===== src/rtl/prog_loader_if.sv =====
// Host byte stream in, program-memory write port and loader status out.
interface prog_loader_if #(
  parameter int ADDR_WIDTH = 15
);
  logic [7:0]            rx_data;
  logic                  rx_valid;
  logic                  rx_ready;
  logic [7:0]            mem_data;
  logic [ADDR_WIDTH-1:0] mem_addr;
  logic                  mem_we;
  logic                  cpu_hold;
  logic                  busy;
  logic                  done;
  logic                  error;

  modport master (
    output rx_data, rx_valid,
    input  rx_ready, mem_data, mem_addr, mem_we, cpu_hold, busy, done, error
  );

  modport slave (
    input  rx_data, rx_valid,
    output rx_ready, mem_data, mem_addr, mem_we, cpu_hold, busy, done, error
  );
endinterface


===== src/rtl/prog_loader.sv =====
// Framed byte stream -> program memory writes, with CPU hold and per-record checksum.
// Optional inter-byte timeout enabled by defining LOADER_TIMEOUT_EN.
module prog_loader #(
  parameter int ADDR_WIDTH     = 15,
  parameter int TIMEOUT_CYCLES = 1000000
) (
  input  logic         clk,
  input  logic         clr,
  prog_loader_if.slave bus
);
  localparam logic [7:0] SYNC = 8'h55;
  localparam logic [7:0] ENDB = 8'hAA;

  typedef enum logic [2:0] {
    S_IDLE, S_ADDR_H, S_ADDR_L, S_LEN, S_DATA, S_WRITE, S_CHK
  } state_t;

  state_t                state;
  logic [7:0]            acc;
  logic [7:0]            addr_hi;
  logic [8:0]            cnt;
  logic [ADDR_WIDTH-1:0] waddr;
  logic                  accept;
  logic [7:0]            acc_next;

  if (ADDR_WIDTH < 9 || ADDR_WIDTH > 16 || TIMEOUT_CYCLES < 1) begin : g_param_check
    $error("prog_loader: ADDR_WIDTH must be 9..16 and TIMEOUT_CYCLES >= 1");
  end

  assign accept   = bus.rx_valid && bus.rx_ready;
  assign acc_next = acc + bus.rx_data;

`ifdef LOADER_TIMEOUT_EN
  localparam int TW = $clog2(TIMEOUT_CYCLES + 1);
  logic [TW-1:0] idle_cnt;
`endif

  // waddr tracks the next write address; mem_addr only moves when a byte is written
  always_ff @(posedge clk) begin
    if (clr) begin
      state        <= S_IDLE;
      acc          <= '0;
      addr_hi      <= '0;
      cnt          <= '0;
      waddr        <= '0;
      bus.rx_ready <= 1'b1;
      bus.mem_data <= '0;
      bus.mem_addr <= '0;
      bus.mem_we   <= 1'b0;
      bus.cpu_hold <= 1'b0;
      bus.busy     <= 1'b0;
      bus.done     <= 1'b0;
      bus.error    <= 1'b0;
`ifdef LOADER_TIMEOUT_EN
      idle_cnt     <= '0;
`endif
    end else begin
      bus.mem_we <= 1'b0;
      bus.done   <= 1'b0;
      case (state)
        S_IDLE: if (accept) begin
          if (bus.rx_data == SYNC) begin
            state        <= S_ADDR_H;
            acc          <= '0;
            bus.cpu_hold <= 1'b1;
            bus.busy     <= 1'b1;
          end else if (bus.rx_data == ENDB && !bus.error) begin
            bus.cpu_hold <= 1'b0;
            bus.done     <= 1'b1;
          end
        end
        S_ADDR_H: if (accept) begin
          addr_hi <= bus.rx_data;
          acc     <= acc_next;
          state   <= S_ADDR_L;
        end
        S_ADDR_L: if (accept) begin
          waddr <= ADDR_WIDTH'({addr_hi, bus.rx_data});
          acc   <= acc_next;
          state <= S_LEN;
        end
        S_LEN: if (accept) begin
          cnt   <= (bus.rx_data == 8'h00) ? 9'd256 : {1'b0, bus.rx_data};
          acc   <= acc_next;
          state <= S_DATA;
        end
        S_DATA: if (accept) begin
          bus.mem_data <= bus.rx_data;
          bus.mem_addr <= waddr;
          bus.mem_we   <= 1'b1;
          bus.rx_ready <= 1'b0;
          acc          <= acc_next;
          state        <= S_WRITE;
        end
        S_WRITE: begin
          waddr        <= waddr + ADDR_WIDTH'(1);
          cnt          <= cnt - 9'd1;
          bus.rx_ready <= 1'b1;
          state        <= (cnt == 9'd1) ? S_CHK : S_DATA;
        end
        S_CHK: if (accept) begin
          if (acc_next != 8'h00) bus.error <= 1'b1;
          bus.busy <= 1'b0;
          state    <= S_IDLE;
        end
        default: begin
          state        <= S_IDLE;
          bus.busy     <= 1'b0;
          bus.rx_ready <= 1'b1;
        end
      endcase
`ifdef LOADER_TIMEOUT_EN
      // abort overrides the case above; cpu_hold is left set
      if (accept || state == S_IDLE) begin
        idle_cnt <= '0;
      end else if (state != S_WRITE) begin
        if (idle_cnt == TW'(TIMEOUT_CYCLES - 1)) begin
          state        <= S_IDLE;
          bus.busy     <= 1'b0;
          bus.error    <= 1'b1;
          bus.rx_ready <= 1'b1;
          idle_cnt     <= '0;
        end else begin
          idle_cnt <= idle_cnt + TW'(1);
        end
      end
`endif
    end
  end
endmodule

===== src/flat_wrapper.sv =====
// flat-port wrapper written by rule: the top's interface ports become plain ports
module prog_loader_flat 
#(
  parameter int ADDR_WIDTH     = 15,
  parameter int TIMEOUT_CYCLES = 1000000
)
  (clk, clr, bus_rx_data, bus_rx_valid, bus_rx_ready, bus_mem_data, bus_mem_addr, bus_mem_we, bus_cpu_hold, bus_busy, bus_done, bus_error);
  prog_loader_if #(.ADDR_WIDTH(ADDR_WIDTH)) bus_i ();
  input  logic clk;
  input  logic clr;
  input wire logic [$bits(bus_i.rx_data)-1:0] bus_rx_data;
  input wire logic [$bits(bus_i.rx_valid)-1:0] bus_rx_valid;
  output wire logic [$bits(bus_i.rx_ready)-1:0] bus_rx_ready;
  output wire logic [$bits(bus_i.mem_data)-1:0] bus_mem_data;
  output wire logic [$bits(bus_i.mem_addr)-1:0] bus_mem_addr;
  output wire logic [$bits(bus_i.mem_we)-1:0] bus_mem_we;
  output wire logic [$bits(bus_i.cpu_hold)-1:0] bus_cpu_hold;
  output wire logic [$bits(bus_i.busy)-1:0] bus_busy;
  output wire logic [$bits(bus_i.done)-1:0] bus_done;
  output wire logic [$bits(bus_i.error)-1:0] bus_error;
  assign bus_i.rx_data = bus_rx_data;
  assign bus_i.rx_valid = bus_rx_valid;
  assign bus_rx_ready = bus_i.rx_ready;
  assign bus_mem_data = bus_i.mem_data;
  assign bus_mem_addr = bus_i.mem_addr;
  assign bus_mem_we = bus_i.mem_we;
  assign bus_cpu_hold = bus_i.cpu_hold;
  assign bus_busy = bus_i.busy;
  assign bus_done = bus_i.done;
  assign bus_error = bus_i.error;
  prog_loader #(.ADDR_WIDTH(ADDR_WIDTH), .TIMEOUT_CYCLES(TIMEOUT_CYCLES)) u_core (.clk(clk), .clr(clr), .bus(bus_i));
endmodule

===== config.mk =====
export PLATFORM = ihp-sg13g2
export DESIGN_NAME = prog_loader_flat
export DESIGN_NICKNAME = d
export VERILOG_FILES = /design/src/rtl/prog_loader_if.sv /design/src/rtl/prog_loader.sv /design/src/flat_wrapper.sv
export SDC_FILE = /design/constraint.sdc
export NUM_CORES = 1
export LEC_CHECK = 0
export ABC_AREA = 1
export BUFFER_PORTS_ARGS = -buffer_cell sg13g2_buf_2
export CORE_MARGIN = 20
export CORE_UTILIZATION = 59
export DETAILED_ROUTE_END_ITERATION = 10
export PLACE_DENSITY_LB_ADDON = 0.25
export SYNTH_ARGS = -nofsm -noshare
export SYNTH_HDL_FRONTEND = slang
export SYNTH_SLANG_ARGS = --single-unit

===== constraint.sdc =====
create_clock -name clk -period 1.9 [get_ports clk]
set_input_delay 0.095 -clock clk [delete_from_list [all_inputs] [get_ports clk]]
set_output_delay 0.095 -clock clk [all_outputs]
set_load 0.01 [all_outputs]

==> flow_summary.yaml, run 1 <==
worst_setup_path:
  start_kind: "flip-flop"
  critPathRequiredTime_ns: 2.11
  path_class: "reg2reg"
  crit_slowest_cell: "dfrbpq_1"
  path_cells: "nand2_2, nor2_2, nand2_2, nor2b_2, nand2_2, nor2_2, nand2_2, nor2_2, nand3_1, nor2b_2, nand3_1, nand2_1, nand3_1, nand2_1, a21oi_2"
  crit_path_frequent_cell: "nand2_2"
  cpPeakStageDelay_ns: 0.23
  endpoint_kind: "flip-flop"
  cp_data_arrival_time_ns: 1.83
  cp_max_fo: 5
grt:
  grt_overflow: 0
  grt_pass1_vias: 3433
  grt.busiest_layer: "Metal2"
  grt_usage_pct: 8.164
  antenna_found_initial: 0
  use_metal4_pct: 0.1485
  grt_pass1_wl_mm: 20.64
  metal3_usage_pct: 12.48
  grt_max_degree: 17
  grt_use_metal2_pct: 21.11
finish:
  area_growth_pct: 18.65
  drive_above_1_share_pct: 11.04
  multi_input_area_mm2: 0.002885
  seq_area_mm2: 0.003478
  fin_nets: 620
  fill_cells: 545
  antenna_cells: 0
placement:
  gp_congestion: 0.4911
  io_buffers: 39
  pre_cts_ws_ns: 0.3140
  hpwl_mm: 10.13
floorplanning:
  initial_core_util_pct: 60.67
  tapCellCount: 0
  die_area_mm2: 0.02210
  coreArea_mm2: 0.01148
  die_h_um: 148.7
  die_w_um: 148.7
  num_io_pins: 40
  fp-row-count: 28
sta:
  fin_crit_ns: 1.627
  whs_ns: 0.02866
  final-setup-viol-count: 0
  hold_viol_final: 0
  final.setup.tns_ns: 0
  period_share_pct: 85.61
  drv_fanout: 1
  finClkSkew_ns: 0.002950
  rsz0062_at_grt: "false"
  tightest_slew_ns: 0.3490
  setup_ws_ns: 0.2733
  max_freq_ghz: 0.6148
  drv_slew: 0
  slew_headroom_pct: 86.08
synthesis:
  ys_seq_elements: 71
  synth_area_mm2: 0.006965
  synth_seq_area_share_pct: 49.94
  ys.flop_type: "dfrbpq_1"
  ys_types: 30
  synth_cells: 478
  synth-warning-count: 1
  syn_avg_cell_area_um2: 14.57
clock_tree:
  cts_buffers: 17
  clock-root-buffer: "buf_4"
  path_clk_slew_ns: 0.03
  cts_tree: "done"
  cts_resized: 0
  htreeDepth: 4
  clockBufferDepth: 2
  cts_setup_buffers: 0
  cts_sinks: 71
  clock_latency_ns: 0.33
detailed_routing:
  avgRoutedWirePerCell_um: 20.89
  drc: 0
  drtAntennaViolNets: 0
  firstDrtPassIters: 4
  drt_iter0_drc: 186
  routed-via-count: 3490
  avgViaCountPerCell: 5.666
  wl_mm: 12.87
power_and_ir_drop:
  p_per_area_mw_per_mm2: 410.4
  max-vdd-ir-drop_uv: 4012
  power_mw: 3.392
  p_leak_nw: 240.9
status:
  status: "complete, but fails checks"
  violations: "fanout limit"
worst_hold_path:
  hold_class: "in2reg"
job:
  cap_viol_max_count: 0
sequential cells by signal, indices dropped and copies added (netlist names):
signal               flops
u_core.bus.rx_ready      1
u_core.bus.mem_data      8
u_core.bus.done          1
u_core.waddr            15
u_core.acc               8
u_core.bus.mem_we        1
u_core.bus.busy          1
u_core.cnt               9
u_core.bus.error         1
u_core.bus.mem_addr     15
u_core.state             3
u_core.bus.cpu_hold      1
u_core.addr_hi           7
metal layers:
layer,wire length [um],up-vias
Metal5,28,-
Metal4,643,2
Metal3,5445,111
Metal2,6752,1537
Metal1,-,1840
cells in the mapped netlist (4+ instances only):
master | number | area, um^2
o21ai_1 | 48 | 435.5
xor2_1 | 10 | 145.2
a21oi_1 | 74 | 671.3
dfrbpq_1 | 71 | 3478
xnor2_1 | 6 | 87.09
nor2b_1 | 7 | 63.50
nor2_1 | 21 | 152.4
buf_1 | 22 | 159.7
nand2b_1 | 10 | 90.72
nor3_1 | 14 | 127.0
buf_4 | 5 | 72.58
nand2_2 | 4 | 43.55
inv_1 | 61 | 332.0
nand4_1 | 4 | 43.55
nand2_1 | 66 | 479.0
a22oi_1 | 15 | 162.7
nand3_1 | 15 | 136.1
kinds of logic after synthesis:
| kind of cell | after synthesis | synth area share, % |
|---|---|---|
| buffers and inverters | 91 | 8.545 |
| flip-flops | 71 | 49.94 |
| XOR/XNOR | 16 | 3.334 |
| other | 1 | 0.1042 |
| AO/OA/AOI/OAI | 143 | 19.40 |
| AND/OR/NAND/NOR | 156 | 18.68 |
per-stage QoR:
stage               utilization, %  std cells  area [um^2]
CTS                          71.98        616         8265
floorplan                        -        548         7474
finish                       71.98        616         8265
global placement             67.86        588         7791
detailed placement           67.86        588         7791
global route                 71.98        616         8265
cells in the final DEF, fill, tap and decap left out, types with 10 or more instances in the layout:
cell type,netlist,routed
o21ai_1,48,48
buf_8,0,16
nor3_1,14,14
nand2_1,66,66
buf_1,22,29
buf_2,1,40
nand2b_1,10,10
inv_1,61,70
dfrbpq_1,71,71
a21oi_1,74,74
nor2_1,21,21
a22oi_1,15,15
tiehi,1,71
xor2_1,10,10
nand3_1,15,15
worst max-delay path: cells and delay by family (launching register included):
family / cells / cell delay (ns)
compound gates: 1 / 0.05
simple gates: 14 / 1.21
flops: 1 / 0.23
final timing paths:
path / from / end / slack, ns / depth (start not counted)
worst min register to register: u_core.bus.mem_addr[4] / u_core.bus.mem_addr[4] / 0.28 / 2
worst max register to register: u_core.waddr[0] / u_core.waddr[14] / 0.27 / 15
worst min-delay path: bus_rx_data[7] / u_core.bus.mem_data[7] / 0.03 / 3
worst max-delay path: u_core.waddr[0] / u_core.waddr[14] / 0.27 / 15
power breakdown:
part | total (mW) | internal [mW] | switching, mW
clock | 1.05 | 0.647 | 0.405
combinational | 0.228 | 0.0791 | 0.149
sequential | 2.11 | 2.09 | 0.0204
total | 3.39 | 2.82 | 0.574
what timing repair did:
item / 4_1_cts / 5_1_grt
endpoints found under the setup margin: 0 / 0
endpoints found under the hold margin: 5 / 0
hold buffers: 2 / 0
final cells by class:
type                            instances  area share [%]
Timing Repair Buffer                   71           7.333
Multi-Input combinational cell        315           34.91
Clock inverter                          9          0.5928
Tie cell                               71           6.235
Clock buffer                           17           4.742
Sequential cell                        71           42.09
Inverter                               62           4.105
No activity file was read; power rests on OpenSTA's default activity.
==> run 2, diff against run 1 <==
--- a/config.mk
+++ b/config.mk
@@ -11,6 +11,7 @@
 export CORE_UTILIZATION = 59
 export DETAILED_ROUTE_END_ITERATION = 10
 export PLACE_DENSITY_LB_ADDON = 0.25
+export RECOVER_POWER = 25
 export SYNTH_ARGS = -nofsm -noshare
 export SYNTH_HDL_FRONTEND = slang
 export SYNTH_SLANG_ARGS = --single-unit
==> run 2 against run 1 <==
Compared with the run above: the flow still finishes with violations (fanout limit); clock skew barely moved; sequential share of layout area rose by 0.23 points; maximum frequency fell by 0.17%; sequential cell count did not move; clock power barely moved; combinational power fell by 2%.
==> flow_summary.yaml, run 2 (same netlist as run 1, synthesis figures left out) <==
sta:
  drv_fanout: 1
  rsz0062_at_grt: "false"
  drv_slew: 0
  fin_crit_ns: 1.629
  final-setup-viol-count: 0
  tightest_slew_ns: 0.3498
  hold_viol_final: 0
  final.setup.tns_ns: 0
  finClkSkew_ns: 0.003246
  max_freq_ghz: 0.6137
  slew_headroom_pct: 86.05
  period_share_pct: 85.76
clock_tree:
  cts_resized: 0
  path_clk_slew_ns: 0.03
  htreeDepth: 4
  clockBufferDepth: 2
  clock-root-buffer: "buf_4"
  clock_latency_ns: 0.33
  cts_tree: "done"
  cts_sinks: 71
  cts_hold_buffers: 2
  cts_buffers: 17
  cts_setup_buffers: 0
floorplanning:
  coreArea_mm2: 0.01148
  num_io_pins: 40
  die_area_mm2: 0.02210
  die_h_um: 148.7
  die_w_um: 148.7
  fp-row-count: 28
  initial_core_util_pct: 60.67
  tapCellCount: 0
placement:
  dpl_cell_area_mm2: 0.007791
  io_buffers: 39
  hpwl_mm: 10.13
  gp_congestion: 0.4911
power_and_ir_drop:
  clkPwrFrac_pct: 31.0
  combPwrFrac_pct: 6.6
  p_per_area_mw_per_mm2: 411.9
  seq_power_share_pct: 62.4
  max-vdd-ir-drop_uv: 4358
  p_sw_mw: 0.5723
  p_leak_nw: 241.1
  power.internal_mw: 2.813
  switching_share_pct: 16.90
worst_setup_path:
  path_class: "reg2reg"
  cp_max_fo: 5
  endpoint_kind: "flip-flop"
  rrSetupSlack_ns: 0.27
  start_kind: "flip-flop"
  critPathRequiredTime_ns: 2.11
  cp_data_arrival_time_ns: 1.84
status:
  violations: "fanout limit"
  status: "complete, but fails checks"
grt:
  grt_usage_pct: 8.164
  grt_pass1_wl_mm: 20.64
  grt_max_degree: 17
  grt_overflow: 0
  antenna_found_initial: 0
  grt_pass1_vias: 3433
detailed_routing:
  drt_iter0_drc: 153
  avgRoutedWirePerCell_um: 20.80
  metal2_length_mm: 6.627
  drc: 0
  wl_mm: 12.81
  avgViaCountPerCell: 5.679
  drtAntennaViolNets: 0
  dr_wl_metal4_um: 711
  firstDrtPassIters: 4
  routed-via-count: 3498
  routed-wl-metal3_mm: 5.473
finish:
  fill_cells: 552
  final_cell_mix: "74 x a21oi_1, 71 x dfrbpq_1, 71 x tiehi"
  design_area_mm2: 0.008219
  largestRegisters: "u_core.bus.mem_addr (15), u_core.waddr (15), u_core.cnt (9)"
  area_growth_pct: 18.00
  seq_area_mm2: 0.003478
  multi_input_area_mm2: 0.002885
  fin_nets: 620
  drive_above_1_share_pct: 6.981
  final_common_cell: "a21oi_1"
  antenna_cells: 0
worst_hold_path:
  hold_class: "in2reg"
job:
  cap_viol_max_count: 0
run 2: cell types whose count changed in the layout (fill, tap and decap cells not counted):
cell | before | now
buf_1 | 29 | 54
buf_2 | 40 | 15
run 2: final cells by class:
| type | count | share of cell area, % |
|---|---|---|
| Clock buffer | 17 | 4.768 |
| Clock inverter | 9 | 0.5960 |
| Inverter | 62 | 4.128 |
| Multi-Input combinational cell | 315 | 35.10 |
| Sequential cell | 71 | 42.32 |
| Tie cell | 71 | 6.269 |
| Timing Repair Buffer | 71 | 6.821 |
run 2: stage by stage:
| stage | power [mW] | worst slack (ns) | cells | utilization (%) | hold slack [ns] |
|---|---|---|---|---|---|
| 2_1_floorplan | 2.282 | 0.4941 | 548 | - | 0.2359 |
| 3_3_place_gp | 2.346 | 0.4044 | 588 | 67.86 | 0.2760 |
| 3_5_place_dp | 2.355 | 0.3140 | 588 | 67.86 | 0.2780 |
| 4_1_cts | 3.407 | 0.2992 | 616 | 71.98 | 0.02786 |
| 5_1_grt | 3.497 | 0.1605 | 616 | 71.59 | 0.03299 |
| 6_report | 3.386 | 0.2706 | 616 | 71.59 | 0.03207 |
run 2: worst paths after layout:
check / start / depth (start not counted) / end
min: bus_rx_data[7] / 3 / u_core.bus.mem_data[7]
max reg2reg: u_core.waddr[0] / 15 / u_core.waddr[14]
min reg2reg: u_core.bus.mem_addr[4] / 2 / u_core.bus.mem_addr[4]
max: u_core.waddr[0] / 15 / u_core.waddr[14]
run 2: power by group through the flow:
| stage | clock (mW) | combinational (mW) | sequential, mW |
|---|---|---|---|
| after floorplan | 0 | 0.151 | 2.13 |
| after global placement | 0 | 0.215 | 2.13 |
| after detailed placement | 0 | 0.222 | 2.13 |
| after CTS | 1.07 | 0.226 | 2.11 |
| after global routing | 1.13 | 0.254 | 2.11 |
| final | 1.05 | 0.223 | 2.11 |
run 2: layer usage:
layer	share of wire, %	GRT usage (%)
Metal2	52	21.11
Metal3	43	12.48
Metal4	5.5	0.1485
Metal5	0	0
run 2: critical path, cell delays in order, from the launching register on:
cell and delay [ns]:
dfrbpq_1 0.23, nand2_2 0.10, nor2_2 0.10, nand2_2 0.06, nor2b_2 0.09, nand2_2 0.07
nor2_2 0.07, nand2_2 0.08, nor2_2 0.08, nand3_1 0.13, nor2b_2 0.12, nand3_1 0.13
nand2_1 0.05, nand3_1 0.07, nand2_1 0.06, a21oi_2 0.05
==> run 3, diff against run 2 <==
--- a/config.mk
+++ b/config.mk
@@ -10,7 +10,7 @@
 export CORE_MARGIN = 20
 export CORE_UTILIZATION = 59
 export DETAILED_ROUTE_END_ITERATION = 10
-export PLACE_DENSITY_LB_ADDON = 0.25
+export PLACE_DENSITY = 0.85
 export RECOVER_POWER = 25
 export SYNTH_ARGS = -nofsm -noshare
 export SYNTH_HDL_FRONTEND = slang
==> run 3 against run 2 <==
Compared with the run above: the run still ends with fanout limit unresolved; largest cell class unchanged; sequential cell count did not move; die area did not move; worst setup slack improved by 0.0020 ns; non-clock buffer count rose by 2; clock skew rose by 0.0027 ns; clock power barely moved; critical path type unchanged.
==> flow_summary.yaml, run 3 (same netlist as run 1, synthesis figures left out) <==
status:
  status: "complete, but fails checks"
  violations: "fanout limit"
detailed_routing:
  firstDrtPassIters: 4
  drc: 0
  avgRoutedWirePerCell_um: 21.09
  drtAntennaViolNets: 0
  drt_iter0_drc: 235
  avgViaCountPerCell: 5.629
  routed-via-count: 3479
  wl_mm: 13.03
grt:
  grt_max_degree: 17
  grt_usage_pct: 8.495
  grt_overflow: 0
  grt_pass1_wl_mm: 21.10
  grt_pass1_vias: 3413
  antenna_found_initial: 0
power_and_ir_drop:
  seq_power_share_pct: 62.4
  p_sw_mw: 0.5730
  p_leak_nw: 238.6
  p_per_area_mw_per_mm2: 411.9
  clkPwrFrac_pct: 31.1
  combPwrFrac_pct: 6.6
  switching_share_pct: 16.92
  power.internal_mw: 2.813
  max-vdd-ir-drop_uv: 3326
floorplanning:
  tapCellCount: 0
  fp-row-count: 28
  initial_core_util_pct: 60.67
  die_area_mm2: 0.02210
  die_h_um: 148.7
  die_w_um: 148.7
  coreArea_mm2: 0.01148
  num_io_pins: 40
clock_tree:
  clock-root-buffer: "buf_4"
  cts_tree: "done"
  cts_resized: 0
  clock_latency_ns: 0.33
  cts_sinks: 71
  cts_buffers: 17
  clockBufferDepth: 2
  htreeDepth: 4
  path_clk_slew_ns: 0.03
worst_setup_path:
  critPathTopFamily: "simple AND/OR/NAND/NOR gates"
  crit_slowest_cell: "dfrbpq_1"
  path_buf_inv: 0
  cp_data_arrival_time_ns: 1.84
  start_kind: "flip-flop"
  endpoint_kind: "flip-flop"
  path_class: "reg2reg"
  cp_max_fo: 5
  critPathRequiredTime_ns: 2.11
  cpPeakStageDelay_ns: 0.23
  crit_path_frequent_cell: "nand2_2"
  path_cells: "nand2_2, nor2_2, nand2_2, nor2b_2, nand2_2, nor2_2, nand2_2, nor2_2, nand3_1, nor2b_2, nand3_1, nand2_1, nand3_1, nand2_1, a21oi_2"
placement:
  io_buffers: 39
  pre_cts_ws_ns: 0.3105
  dpl_cell_area_mm2: 0.007811
  hpwl_mm: 10.06
  gp_congestion: 0.4954
sta:
  drv_fanout: 1
  final.setup.tns_ns: 0
  max_freq_ghz: 0.6145
  tightest_slew_ns: 0.3377
  drv_slew: 0
  finClkSkew_ns: 0.005897
  final-setup-viol-count: 0
  slew_headroom_pct: 86.53
  hold_viol_final: 0
  fin_crit_ns: 1.627
  setup_ws_ns: 0.2726
  whs_ns: 0.02713
  rsz0062_at_grt: "false"
  period_share_pct: 85.65
finish:
  largestRegisters: "u_core.bus.mem_addr (15), u_core.waddr (15), u_core.cnt (9)"
  drive_above_1_share_pct: 6.796
  final_cell_mix: "74 x a21oi_1, 71 x dfrbpq_1, 71 x tiehi"
  final_common_cell: "a21oi_1"
  antenna_cells: 0
  design_area_mm2: 0.008223
  fin_nets: 622
  area_growth_pct: 18.05
job:
  cap_viol_max_count: 0
worst_hold_path:
  hold_class: "in2reg"
[run 3: cell count changes in the layout (fill, tap and decap cells not counted), sizes merged]
cell         previous run  this run
buf                    86        89
dlygate4sd3             2         1
[run 3: final cells by class]
class	count	area, um^2
repair buffers	73	564.3
tie cells	71	515.3
fillers	567	3259
multi-input cells	315	2885
clock buffers	17	391.9
inverters	62	339.3
flip-flops and latches	71	3478
clock inverters	9	48.99
[run 3: tightest hold or removal path, stage by stage]
cell and delay (ns):
buf_2 0.10, o21ai_1 0.10, a21oi_1 0.03
[run 3: path summary, 6_finish.rpt]
| kind | startpoint | end | cells past startpoint | slack, ns |
|---|---|---|---|---|
| worst max-delay path | u_core.waddr[0] | u_core.waddr[14] | 15 | 0.27 |
| worst min-delay path | bus_rx_data[0] | u_core.bus.mem_data[0] | 3 | 0.03 |
| worst max register to register | u_core.waddr[0] | u_core.waddr[14] | 15 | 0.27 |
| worst min register to register | u_core.bus.mem_data[2] | u_core.bus.mem_data[2] | 2 | 0.28 |
[run 3: power by group through the flow]
stage | clock (mW) | combinational [mW] | sequential (mW)
final | 1.05 | 0.222 | 2.11
after global routing | 1.14 | 0.254 | 2.11
after CTS | 1.08 | 0.226 | 2.11
after detailed placement | 0 | 0.222 | 2.13
after global placement | 0 | 0.216 | 2.13
after floorplan | 0 | 0.151 | 2.13
[run 3: through the flow]
step                      util (%)  total power, mW  instances
after CTS                    72.01            3.413        618
after detailed placement     68.03            2.355        591
after global placement       68.03            2.347        591
after global routing         71.62            3.505        618
final                        71.62            3.387        618
after floorplan                  -            2.282        548
[run 3: what timing repair did]
action / in CTS / in global routing
hold buffers: 1 / 0
endpoints found under the hold margin: 1 / 0
setup buffers: 0 / 0
[run 3: routing by layer]
metal	part of all wire [%]	routed length (um)	vias to the layer above	global-route usage, %
Metal1	-	-	1845	-
Metal4	6.9	895	4	0
Metal5	0.21	27	-	0
Metal3	41	5288	126	12.35
Metal2	52	6821	1504	22.95
